[src/rtl/cond_eval_unit.sv]
// Status-flag register and ARM-style condition evaluator with branch select.
// Optional build macro CC_FORWARD_EN forwards cc_in into the check while S=1.
module cond_eval_unit (
    input  logic       clk,
    input  logic       rst_n,
    input  logic [3:0] cc_in,
    input  logic       S,
    input  logic [3:0] instr_condition,
    input  logic       b_instr,
    output logic [3:0] cc_out,
    output logic       asserted,
    output logic       choose_ta_r_nop
);

    logic [3:0] flags_eval;

    function automatic logic eval_cond(input logic [3:0] cond, input logic [3:0] f);
        logic n, z, c, v;
        logic hit;
        n = f[3];
        z = f[2];
        c = f[1];
        v = f[0];
        case (cond)
            4'b0000: hit = z;
            4'b0001: hit = !z;
            4'b0010: hit = c;
            4'b0011: hit = !c;
            4'b0100: hit = n;
            4'b0101: hit = !n;
            4'b0110: hit = v;
            4'b0111: hit = !v;
            4'b1000: hit = c & !z;
            4'b1001: hit = !c | z;
            4'b1010: hit = (n == v);
            4'b1011: hit = (n != v);
            4'b1100: hit = !z & (n == v);
            4'b1101: hit = z | (n != v);
            4'b1110: hit = 1'b1;
            default: hit = 1'b0;
        endcase
        return hit;
    endfunction

    // Status register: 1-cycle write latency, cleared asynchronously
    always_ff @(posedge clk or negedge rst_n) begin
        if (!rst_n) begin
            cc_out <= 4'b0000;
        end else if (S) begin
            cc_out <= cc_in;
        end
    end

`ifdef CC_FORWARD_EN
    // Same-cycle ALU flags win over the stored copy while they are being written
    assign flags_eval = S ? cc_in : cc_out;
`else
    assign flags_eval = cc_out;
`endif

    assign asserted        = eval_cond(instr_condition, flags_eval);
    assign choose_ta_r_nop = asserted & b_instr;

endmodule

[config.mk]
export PLATFORM = ihp-sg13g2
export DESIGN_NAME = cond_eval_unit
export DESIGN_NICKNAME = d
export VERILOG_FILES = /design/src/rtl/cond_eval_unit.sv
export SDC_FILE = /design/constraint.sdc
export NUM_CORES = 1
export LEC_CHECK = 0
export ABC_AREA = 1
export BUFFER_PORTS_ARGS = -buffer_cell sg13g2_buf_2
export CAP_MARGIN = 10
export CORE_AREA = 18 18 81 84
export CTS_CLUSTER_DIAMETER = 40
export DETAILED_ROUTE_END_ITERATION = 8
export DIE_AREA = 0 0 99 102
export PLACE_DENSITY = 0.3
export SLEW_MARGIN = 20
export SYNTH_ARGS = -nofsm -noshare
export SYNTH_HDL_FRONTEND = slang
export SYNTH_SLANG_ARGS = --single-unit
[constraint.sdc]
create_clock -name clk -period 2.41 [get_ports clk]
set_clock_uncertainty 0.1 [all_clocks]
set_input_delay 0.241 -clock clk [delete_from_list [all_inputs] [get_ports clk]]
set_output_delay 0.241 -clock clk [all_outputs]
set_load 0.01 [all_outputs]
======== Word-level counts from Yosys, hierarchy flattened ========
Cells that the tools add are included.
storage, ports and cells
  register bits ........................... 4
  input port bits ......................... 12
  output and inout port bits .............. 6
  logic and storage cells ................. 28
cells by class
  equal/unequal tests ..................... 16
  mux-type cells .......................... 1
  bitwise operators ....................... 5
  reduce and logical (&&, ||, !) cells .... 5
operators with widths
  operator            count
  $eq 4x4->1 const B  7
  $eq 4x3->1 const B  4
  $pmux 1 s15         1
  $eq 4x2->1 const B  2
  $eq 4x1->1 const B  1
  $logic_not 1->1     4
  $logic_not 4->1     1
  $and 1x1->1         3
  $or 1x1->1          2
  $eq 1x1->1          1
  $ne 1x1->1          1

======== Depth between registers and ports, before layout ========
Gate-level depths: netlist (run 1).
  depth after elaboration ................. 4
  gate-level depth with buffers ........... 8
  gate-level depth less buffers ........... 8

======== Worst setup path after synthesis (run 1) ========
OpenSTA, ideal clock, no wires.
  path type ............................... reg-to-output
  from .................................... register cc_out[3]
  to ...................................... output port choose_ta_r_nop
  arrival ................................. 693 ps
  required time ........................... 2069 ps
  setup slack ............................. 1376 ps
  cell stages (with the launch flop) ...... 8
  buffers on the path ..................... 0
  path through ............................ dfrbpq_1 > xor2_1 > nand2_1 > nand2_1 > nand2_1 > nand3_1 > nand2_2 > a21oi_2
on the way
  word-level cells in the longest chain between the ends .. 4
  elaborated cells on any way between the ends .. 7
  classes of those cells .................. eq/ne (2); mux (1); bitwise (3); reduce/logical (1)
ends and longest elaborated chain
  element                                           RTL line  RTL
  from (decl)                                       10        output logic [3:0] cc_out,
  from (signal assigned)                            50        cc_out <= cc_in;
  $ne 1x1->1 / $eq 1x1->1 (equally long branches)   n/a
  $or 1x1->1 / $and 1x1->1 (equally long branches)  38, 37
  $pmux 1 s15 *                                     24        case (cond)
  $and 1x1->1 *                                     62        assign choose_ta_r_nop = asserted & b_instr;
  to (decl)                                         12        output logic choose_ta_r_nop
Every way passes the cells marked *; elsewhere a longest branch is shown, timed or not.

======== Final worst setup path (run 1) ========
Same ends and word-level chain as after synthesis.

==> implementation parameters, run 1 <==
Parameter                              Value

Run status
  Outcome ... completed

Timing
  Min Hold Slack ... 0.167 ns
  Worst slew margin relative to its limit ... 0.952
  Final Hold Fails ... 0
  Final worst path period share ... 0.532
  Actual transition at the worst max-transition pin ... 0.121 ns
  Unrepaired setup endpoints after global routing ... no
  Final total negative setup slack ... 0 ns
  Final setup violation count ... 0
  Achievable Freq ... 779 MHz
  Final-report max-slew violation count ... 0
  Max-fanout violation count ... 0
  Shortest period the worst path allows ... 1.28 ns

Setup path
  Critical path launch point type ... register
  Req. time, crit path ... 2.07 ns
  Startpoint of the worst setup timing path ... cc_out[3]$_DFFE_PN0P_
  Critical Setup Path Class ... register to output pin
  Maximum single-stage delay on the critical path ... 0.24 ns
  List of cells traversed by the critical path ... inv_2 > nand2_2 > nand2_2 > nand2_1 > nand3_1 > a21oi_2 > nand2_2 > a21oi_2 > buf_2
  Crit path capture type ... output pin
  CP max FO ... 5
  Data arrival time of the critical path ... 0.94 ns
  Number of buffer and inverter instances along the worst setup path ... 2
  Critical Path Slowest Stage Cell ... sg13g2_dfrbpq_1
  Worst path most repeated cell ... sg13g2_nand2_2
  Family with the most delay on the worst path ... simple AND/OR/NAND/NOR gates
  Startpoint of the worst register-to-register path ... cc_out[3]$_DFFE_PN0P_

Detailed routing
  Wire length reported by the detailed router ... 1.42 mm
  Routed length on Metal4 ... 4 um
  Metal2 wire length ... 637 um
  Starting DRT DRC Count ... 10
  Total length of routed Metal3 wires ... 779 um
  Final ANT Viol Nets ... 0
  First-pass iteration count of the detailed router ... 4
  DR vias ... 341
  DRC violations left ... 0
  WL/cell ... 20.0 um
  Via count normalized by instance count ... 4.80

Yosys
  Instance count of the mapped netlist ... 51
  Cell variety after synth ... 15
  Post-synthesis compound-gate area fraction ... 0.149
  Share of cell area taken by muxes after synthesis ... 0.0292
  Sequential fraction of the synthesis area ... 0.316
  Fraction of synthesized cell area in xor and xnor cells ... 0.0234
  Synthesized net count ... 63
  Simple-gate area share of the yosys netlist ... 0.392
  Total number of yosys warnings ... 1
  #FFs+latches synth ... 4
  Average footprint of a synthesized cell ... 12.2 sq um
  Netlist Area Pre-Place ... 621 sq um
  Combinational family with the most area after synthesis ... simple AND/OR/NAND/NOR gates

Clock tree
  Later-pin clock latency in the skew report ... 0.13 ns
  CTS H-tree lvls ... 1
  Root Buffer ... sg13g2_buf_2
  Post-cts gate resize count ... 0
  Largest buffer count on any clock path ... 2
  Number of buffers added by the clock tree synthesis step ... 3
  CTS Hold Buffers Added ... 0
  Post-CTS setup buffers ... 0
  Clock Sink Count ... 4
  Clock tree from TritonCTS ... built
  CTS clk-pin slew, worst paths ... 0.03 ns

GRT
  Overflow left after global routing ... 0
  Vias in the first global route ... 383
  Maximum number of pins on one net before global-route repair ... 8
  First-pass GRT wire length ... 2.21 mm
  GRT Overall Usage ... 0.0216
  Initial antenna violation count ... 0

Cells and area
  Final net count ... 85
  Synthesis-to-finish area growth ... 29.2%
  Fillcell total ... 313
  Antenna diode count ... 0
  Number of flip-flops in the largest register ... 4
  Fraction of final layout cells with drive strength greater than 1 ... 0.479
  Largest register by flop count ... cc_out
  Leading registers by flop count ... cc_out: 4 flops

Power and ir drop
  Power Dens Cells ... 230 mW/mm^2
  Final total power ... 0.184 mW
  Reported leakage power ... 199 nW
  Worst vdd ir ... 1.26 mV

Die
  Initial standard-cell utilization of the core ... 0.155
  Vertical die dimension ... 102 um
  Die area ... 0.0101 sq mm
  Width of the chip ... 99 um
  Row count ... 17
  Ports placed on the boundary ... 18
  Area of the placeable core ... 0.00401 sq mm
  Taps Inserted ... 0

Min path
  Hold Startpoint ... cc_in[1]
  Hold Crit Class ... input port to register

Placed design
  Count of input and output buffers ... 17
  Detail Placement HPWL ... 1.28 mm
  Final estimated routing congestion in global placement ... 0.517

Run
  Maximum capacitance violations ... 0
## area by class of cell
class                   count  area [sq um]  area share
inverters                   9          56.2      0.0701
repair buffers             17           154       0.192
flip-flops and latches      4           196       0.244
multi-input cells          38           368       0.459
clock buffers               3          27.2      0.0339
## path summary, 6_finish.rpt
path	endpoint	slack, ns	depth (start not counted)
min	cc_out[1]$_DFFE_PN0P_	0.17	3
max reg2reg	cc_out[3]$_DFFE_PN0P_	1.81	2
min reg2reg	cc_out[1]$_DFFE_PN0P_	0.21	2
min in group asynchronous	cc_out[0]$_DFFE_PN0P_	0.21	1
max in group asynchronous	cc_out[1]$_DFFE_PN0P_	1.98	1
max	choose_ta_r_nop	1.13	9
## worst min-delay path: stages
cell and delay [ns]:
sg13g2_buf_2 0.06, sg13g2_nand2_1 0.03, sg13g2_o21ai_1 0.04
## metal layers
metal / GRT usage / vias up / share of wire
Metal1: - / 205 / -
Metal2: 0.0461 / 134 / 0.45
Metal3: 0.0405 / 2 / 0.55
Metal4: 0 / 0 / 0.0028
Metal5: 0 / - / 0
## Yosys cell counts
library cell,count,area [sq um]
sg13g2_nand3_1,6,54.4
sg13g2_xor2_1,1,14.5
sg13g2_a21oi_2,3,43.5
sg13g2_nand2_2,6,65.3
sg13g2_a21oi_1,1,9.07
sg13g2_nand2_1,13,94.3
sg13g2_inv_2,4,29.0
sg13g2_dfrbpq_1,4,196
sg13g2_nor2_2,1,10.9
sg13g2_nor2b_1,1,9.07
sg13g2_mux2_1,1,18.1
sg13g2_o21ai_1,3,27.2
sg13g2_inv_1,5,27.2
sg13g2_nand2b_1,1,9.07
sg13g2_a21o_1,1,12.7
## power breakdown
group	total, mW	internal [mW]	switching, mW
Combinational	0.0451	0.0214	0.0237
Clock	0.0393	0.0242	0.0150
Sequential	0.100	0.0956	0.00440
Total	0.184	0.141	0.0431
## kinds of logic after synthesis
logic type                count (synthesis)
DFF                                       4
xor gates and xnor gates                  1
buffers and inverters                     9
AOI/OAI and AO/OA                         8
and+or+nand+nor                          28
muxes                                     1
## through the flow
step           setup slack, ns  area [sq um]  std cells  utilization
4_1_cts                   1.10           802         71        0.200
3_3_place_gp              1.18           775         68        0.193
2_1_floorplan             1.38           621         51            -
5_1_grt                   1.01           802         71        0.200
3_5_place_dp              1.19           775         68        0.193
6_report                  1.13           802         71        0.200
## layout by cell type (no fill, tap or decap), drive strengths merged
cell / count
a21oi: 4
o21ai: 3
nor2: 1
nand2: 19
mux2: 1
nor2b: 1
nand3: 6
a21o: 1
xor2: 1
dfrbpq: 4
nand2b: 1
buf: 20
inv: 9
Power figures use the tool's default switching activity.
==> run 2: changes to the inputs <==
ABC_AREA = 0   (was 1)
clock period = 1.16 ns   (was 2.41 ns; I/O delays follow)
==> implementation parameters, run 2 <==
Parameter                              Value

Run status
  Outcome ... finished, violations left
  Failing checks ... setup timing

Timing
  Worst slew margin relative to its limit ... 0.947 (-0.00413)
  Achievable Freq ... 841 MHz
  Shortest period the worst path allows ... 1.19 ns
  Worst setup margin ... -0.0286 ns (-1.16 ns)
  Max-fanout violation count ... 0 (unchanged)
  Final Hold Fails ... 0 (unchanged)
  Final setup violation count ... 2 (+2)
  Final worst path period share ... 1.02
  Actual transition at the worst max-transition pin ... 0.132 ns (+0.0104 ns)
  Unrepaired setup endpoints after global routing ... yes
  Final-report max-slew violation count ... 0 (unchanged)

Clock tree
  Clock Sink Count ... 4 (unchanged)
  Later-pin clock latency in the skew report ... 0.13 ns (about the same)
  CTS H-tree lvls ... 1 (unchanged)
  Root Buffer ... sg13g2_buf_2
  Number of buffers added by the clock tree synthesis step ... 3 (unchanged)
  Clock tree from TritonCTS ... built
  CTS Hold Buffers Added ... 0 (unchanged)
  Largest buffer count on any clock path ... 2 (unchanged)
  CTS clk-pin slew, worst paths ... 0.03 ns (about the same)

Detailed routing
  DR vias ... 296 (-13%)
  Routed length on Metal4 ... 0 um (-100%)
  First-pass iteration count of the detailed router ... 2 (-2)
  WL/cell ... 22.1 um (+11%)
  Via count normalized by instance count ... 5.29 (+10%)
  Starting DRT DRC Count ... 11 (+1)
  Wire length reported by the detailed router ... 1.24 mm (-13%)
  Final ANT Viol Nets ... 0 (unchanged)
  Total length of routed Metal3 wires ... 721 um (-7.4%)
  Metal2 wire length ... 519 um (-19%)
  DRC violations left ... 0 (unchanged)

Yosys
  Total number of yosys warnings ... 1 (unchanged)
  Average footprint of a synthesized cell ... 17.0 sq um (+40%)
  Primary flip-flop cell chosen by synthesis mapping ... sg13g2_dfrbpq_1
  Main area contributors after synthesis ... sg13g2_dfrbpq_1, sg13g2_mux2_1, sg13g2_mux4_1, sg13g2_o21ai_1, sg13g2_xnor2_1
  Sequential fraction of the synthesis area ... 0.371 (+0.0553)
  Share of the synthesized area in the top cell type ... 0.371 (+0.0553)
  Ranking of synthesized cells by instance count ... sg13g2_mux2_1, sg13g2_dfrbpq_1, sg13g2_o21ai_1
  Post-synthesis cell type with the largest combined area ... sg13g2_dfrbpq_1
  Dominant cell by count in the synthesized netlist ... sg13g2_mux2_1
  Instance count of the mapped netlist ... 31 (-39%)
  #FFs+latches synth ... 4 (unchanged)
  Netlist Area Pre-Place ... 528 sq um (-15%)
  Synthesized net count ... 43 (-32%)
  Cell variety after synth ... 15 (unchanged)

Die
  Die area ... 0.0101 sq mm (unchanged)
  Ports placed on the boundary ... 18 (unchanged)
  Vertical die dimension ... 102 um (unchanged)
  Area of the placeable core ... 0.00401 sq mm (unchanged)
  Row count ... 17 (unchanged)
  Taps Inserted ... 0 (unchanged)
  Initial standard-cell utilization of the core ... 0.132 (-0.0231)
  Width of the chip ... 99 um (unchanged)

Setup path
  Critical Path Slowest Stage Cell ... sg13g2_dfrbpq_2
  Data arrival time of the critical path ... 0.97 ns (+0.03 ns)
  Critical Setup Path Class ... register to output pin
  CP max FO ... 3 (-2)
  Worst reg2reg setup slack ... 0.57 ns (-1.24 ns)
  Crit path capture type ... output pin
  Req. time, crit path ... 0.94 ns (-1.13 ns)
  Critical path launch point type ... register
  Maximum single-stage delay on the critical path ... 0.19 ns (-0.05 ns)
  List of cells traversed by the critical path ... xor2_1 > nor3_2 > mux2_1 > o21ai_1 > nand2b_1 > buf_2

Placed design
  Count of input and output buffers ... 17 (unchanged)
  Worst setup slack after placement ... 0.0582 ns (-1.13 ns)
  Final estimated routing congestion in global placement ... 0.517 (about the same)
  Detail Placement HPWL ... 1.10 mm (-14%)

GRT
  Vias in the first global route ... 341 (-11%)
  Initial antenna violation count ... 0 (unchanged)
  First-pass GRT wire length ... 2.02 mm (-8.8%)
  Overflow left after global routing ... 0 (unchanged)
  GRT Overall Usage ... 0.0191 (-0.00250)
  Maximum number of pins on one net before global-route repair ... 6 (-2)

Cells and area
  Fraction of final layout cells with drive strength greater than 1 ... 0.446 (-0.0324)
  Largest register by flop count ... cc_out
  Leading cell types in the layout, fill and taps excluded ... sg13g2_buf_2, sg13g2_mux2_1, sg13g2_buf_1
  Antenna diode count ... 0 (unchanged)
  Leading registers by flop count ... cc_out: 4 flops
  Number of flip-flops in the largest register ... 4 (unchanged)
  Commonest non-fill, non-tap cell in the layout ... sg13g2_buf_2
  Synthesis-to-finish area growth ... 42.6%
  Final net count ... 70 (-18%)
  Fillcell total ... 308 (-1.6%)

Power and ir drop
  Reported leakage power ... 203 nW (+2.0%)
  Power Dens Cells ... 524 mW/mm^2 (+130%)
  Final total power ... 0.394 mW (+110%)
  Worst vdd ir ... 3.07 mV (+140%)

Min path
  Hold Crit Class ... input port to register

Run
  Maximum capacitance violations ... 0 (unchanged)
==> run 2: final cells by class <==
| type | instances | area (sq um) | area share |
|---|---|---|---|
| Clock buffer | 3 | 27.2 | 0.0361 |
| Multi-Input combinational cell | 26 | 327 | 0.434 |
| Sequential cell | 4 | 203 | 0.270 |
| Inverter | 1 | 5.44 | 0.00723 |
| Timing Repair Buffer | 22 | 191 | 0.253 |
==> run 2: worst paths after layout <==
| kind | startpoint | to | cells past startpoint |
|---|---|---|---|
| worst max register to register | cc_out[0]$_DFFE_PN0P_ | cc_out[0]$_DFFE_PN0P_ | 2 |
| min in group asynchronous | rst_n | cc_out[3]$_DFFE_PN0P_ | 1 |
| max in group asynchronous | rst_n | cc_out[1]$_DFFE_PN0P_ | 1 |
| worst min-delay path | cc_in[1] | cc_out[1]$_DFFE_PN0P_ | 2 |
| worst max-delay path | cc_out[3]$_DFFE_PN0P_ | asserted | 6 |
| worst min register to register | cc_out[1]$_DFFE_PN0P_ | cc_out[1]$_DFFE_PN0P_ | 1 |
==> run 2: cell families after synthesis <==
| family | share of synthesized area |
|---|---|
| XOR/XNOR | 0.0825 |
| AND/OR/NAND/NOR | 0.206 |
| flip-flops | 0.371 |
| AO/OA/AOI/OAI | 0.0859 |
| buffers and inverters | 0.0103 |
| multiplexers | 0.244 |
==> run 2: worst max-delay path: cells and delay by family (launching register included) <==
kind	cells	cell delay, ns
buffers and inverters	1	0.09
XOR/XNOR	1	0.12
multiplexers	1	0.19
flip-flops	1	0.19
AO/OA/AOI/OAI	1	0.09
AND/OR/NAND/NOR	2	0.16
==> run 2: through the flow <==
step	std cells	instance area, sq um	utilization	TNS, ns	hold WS [ns]
2_1_floorplan	31	528	-	0	0.113
4_1_cts	54	737	0.184	-0.102	0.0692
3_5_place_dp	49	689	0.172	0	0.206
6_report	56	753	0.188	-0.0364	0.0741
3_3_place_gp	49	689	0.172	0	0.208
5_1_grt	56	753	0.188	-0.275	0.0599
==> run 2: where the power goes <==
part	total, mW	switching (mW)	internal [mW]
Clock	0.0818	0.0313	0.0503
Sequential	0.210	0.00665	0.203
Combinational	0.103	0.0455	0.0572
==> run 2: what timing repair did <==
item                       in CTS  in global routing
setup buffers                   2                  2
resized for setup               3                  1
pin swaps                       3                  4
setup endpoints to repair       2                  2
==> run 2: layer usage <==
metal	vias up	GRT usage	part of all wire
Metal3	0	0.0372	0.58
Metal5	-	0	0
Metal4	0	0	0
Metal2	131	0.0390	0.42
Metal1	165	-	-
==> run 3: changes to the inputs <==
CTS_CLUSTER_SIZE = 5   (was unset)
clock period = 1.02 ns   (was 1.16 ns; I/O delays follow)
==> implementation parameters, run 3 (same netlist as run 2, synthesis figures left out) <==
Parameter                              Value

Detailed routing
  DRC violations left ... 0 (unchanged)
  Total length of routed Metal3 wires ... 709 um (-1.7%)
  Routed length on Metal4 ... 0 um (unchanged)
  First-pass iteration count of the detailed router ... 4 (+2)
  WL/cell ... 20.9 um (-5.8%)
  Final ANT Viol Nets ... 0 (unchanged)
  Wire length reported by the detailed router ... 1.27 mm (+2.6%)
  DR vias ... 301 (+1.7%)
  Starting DRT DRC Count ... 8 (-3)
  Via count normalized by instance count ... 4.93 (-6.6%)
  Metal2 wire length ... 563 um (+8.5%)

Cells and area
  Synthesis-to-finish area growth ... 48.8%
  Final net count ... 75 (+7.1%)
  Commonest non-fill, non-tap cell in the layout ... sg13g2_buf_2
  Largest register by flop count ... cc_out
  Leading cell types in the layout, fill and taps excluded ... sg13g2_buf_2, sg13g2_buf_1, sg13g2_mux2_1
  Leading registers by flop count ... cc_out: 4 flops
  Number of flip-flops in the largest register ... 4 (unchanged)
  Post-layout instance area ... 786 sq um (+4.3%)
  Non-filler cells, final ... 61 (+8.9%)
  Antenna diode count ... 0 (unchanged)
  Fraction of final layout cells with drive strength greater than 1 ... 0.377 (-0.0694)

Clock tree
  CTS H-tree lvls ... 1 (unchanged)
  Root Buffer ... sg13g2_buf_2
  Number of buffers added by the clock tree synthesis step ... 3 (unchanged)
  Later-pin clock latency in the skew report ... 0.13 ns (about the same)
  Clock Sink Count ... 4 (unchanged)
  CTS Hold Buffers Added ... 0 (unchanged)
  Clock tree from TritonCTS ... built
  CTS clk-pin slew, worst paths ... 0.03 ns (about the same)
  Largest buffer count on any clock path ... 2 (unchanged)

Die
  Vertical die dimension ... 102 um (unchanged)
  Width of the chip ... 99 um (unchanged)
  Area of the placeable core ... 0.00401 sq mm (unchanged)
  Ports placed on the boundary ... 18 (unchanged)
  Initial standard-cell utilization of the core ... 0.132 (unchanged)
  Die area ... 0.0101 sq mm (unchanged)
  Row count ... 17 (unchanged)
  Taps Inserted ... 0 (unchanged)

Placed design
  Cell Count Post-Placement ... 57 (+16%)
  Detail Placement HPWL ... 1.16 mm (+5.0%)
  Count of input and output buffers ... 17 (unchanged)
  Final estimated routing congestion in global placement ... 0.511 (-1.2%)
  Placed standard-cell area ... 748 sq um (+8.4%)

GRT
  First-pass GRT wire length ... 2.14 mm (+6.1%)
  Initial antenna violation count ... 0 (unchanged)
  Maximum number of pins on one net before global-route repair ... 5 (-1)
  GRT Overall Usage ... 0.0205 (+0.00146)
  Vias in the first global route ... 345 (+1.2%)
  Overflow left after global routing ... 0 (unchanged)

Timing
  Final Hold Fails ... 0 (unchanged)
  Achievable Freq ... 836 MHz
  Worst setup margin ... -0.177 ns (-0.148 ns)
  Max-fanout violation count ... 0 (unchanged)
  Final setup violation count ... 2 (unchanged)
  Worst slew margin relative to its limit ... 0.949 (+0.00128)
  Final worst path period share ... 1.17
  Unrepaired setup endpoints after global routing ... yes
  Actual transition at the worst max-transition pin ... 0.128 ns (-0.00322 ns)
  Final-report max-slew violation count ... 0 (unchanged)
  Shortest period the worst path allows ... 1.20 ns

Setup path
  CP max FO ... 3 (unchanged)
  Req. time, crit path ... 0.82 ns (-0.12 ns)
  Data arrival time of the critical path ... 0.99 ns (+0.02 ns)
  Critical Setup Path Class ... register to output pin
  Crit path capture type ... output pin
  Critical path launch point type ... register

Run status
  Failing checks ... setup timing
  Outcome ... finished, violations left

Power and ir drop
  Final total power ... 0.453 mW (+15%)
  Reported leakage power ... 202 nW (-0.57%)
  Power Dens Cells ... 576 mW/mm^2 (+10%)
  Worst vdd ir ... 2.19 mV (-29%)

Run
  Maximum capacitance violations ... 0 (unchanged)

Min path
  Hold Crit Class ... input port to register
-- run 3: cell count changes in the layout (fill, tap and decap cells not counted), sizes merged --
cell  before  now
buf       25   30
-- run 3: final timing paths --
kind | startpoint | endpoint | slack (ns) | depth (start not counted)
max | cc_out[0]$_DFFE_PN0P_ | asserted | -0.18 | 6
min | cc_in[2] | cc_out[2]$_DFFE_PN0P_ | 0.05 | 2
max reg2reg | cc_out[0]$_DFFE_PN0P_ | cc_out[0]$_DFFE_PN0P_ | 0.38 | 3
min reg2reg | cc_out[3]$_DFFE_PN0P_ | cc_out[3]$_DFFE_PN0P_ | 0.30 | 2
max in group asynchronous | rst_n | cc_out[3]$_DFFE_PN0P_ | 0.74 | 1
min in group asynchronous | rst_n | cc_out[1]$_DFFE_PN0P_ | 0.06 | 1
-- run 3: through the flow --
stage                     hold slack [ns]  TNS, ns  setup slack, ns  utilization
after floorplan                    0.0990        0           0.0353            -
after global placement              0.194  -0.0847          -0.0508        0.186
after detailed placement            0.191  -0.0932          -0.0580        0.186
after CTS                          0.0509   -0.356           -0.196        0.196
after global routing               0.0486   -0.537           -0.270        0.196
final                              0.0544   -0.316           -0.177        0.196
-- run 3: area by class of cell --
type / count / area [sq um]
inverter: 1 / 5.44
timing repair buffer: 27 / 227
sequential: 4 / 200
clock buffer: 3 / 27.2
multi-input combinational: 26 / 327
fill: 306 / 3220
-- run 3: layer usage --
layer | GRT usage | vias to the layer above | part of all wire
Metal5 | 0 | - | 0
Metal4 | 0 | 0 | 0
Metal3 | 0.0405 | 0 | 0.56
Metal2 | 0.0414 | 124 | 0.44
Metal1 | - | 177 | -
-- run 3: report_power, final --
part	internal, mW	total (mW)	switching, mW
combinational	0.0693	0.123	0.0535
sequential	0.229	0.236	0.00712
clock	0.0572	0.0943	0.0369
-- run 3: worst max-delay path, cell delays in order, from the launching register on --
cell and delay [ns]:
sg13g2_dfrbpq_2 0.19, sg13g2_xor2_1 0.12, sg13g2_nor3_2 0.10, sg13g2_mux2_1 0.19, sg13g2_o21ai_1 0.10, sg13g2_nand2b_1 0.07
sg13g2_buf_2 0.09
-- run 3: timing repair --
action / CTS / global route
endpoints found under the setup margin: 2 / 2
pin swaps: 2 / 0
resized for setup: 2 / 0
setup buffers: 1 / 0
cloned: 0 / 0
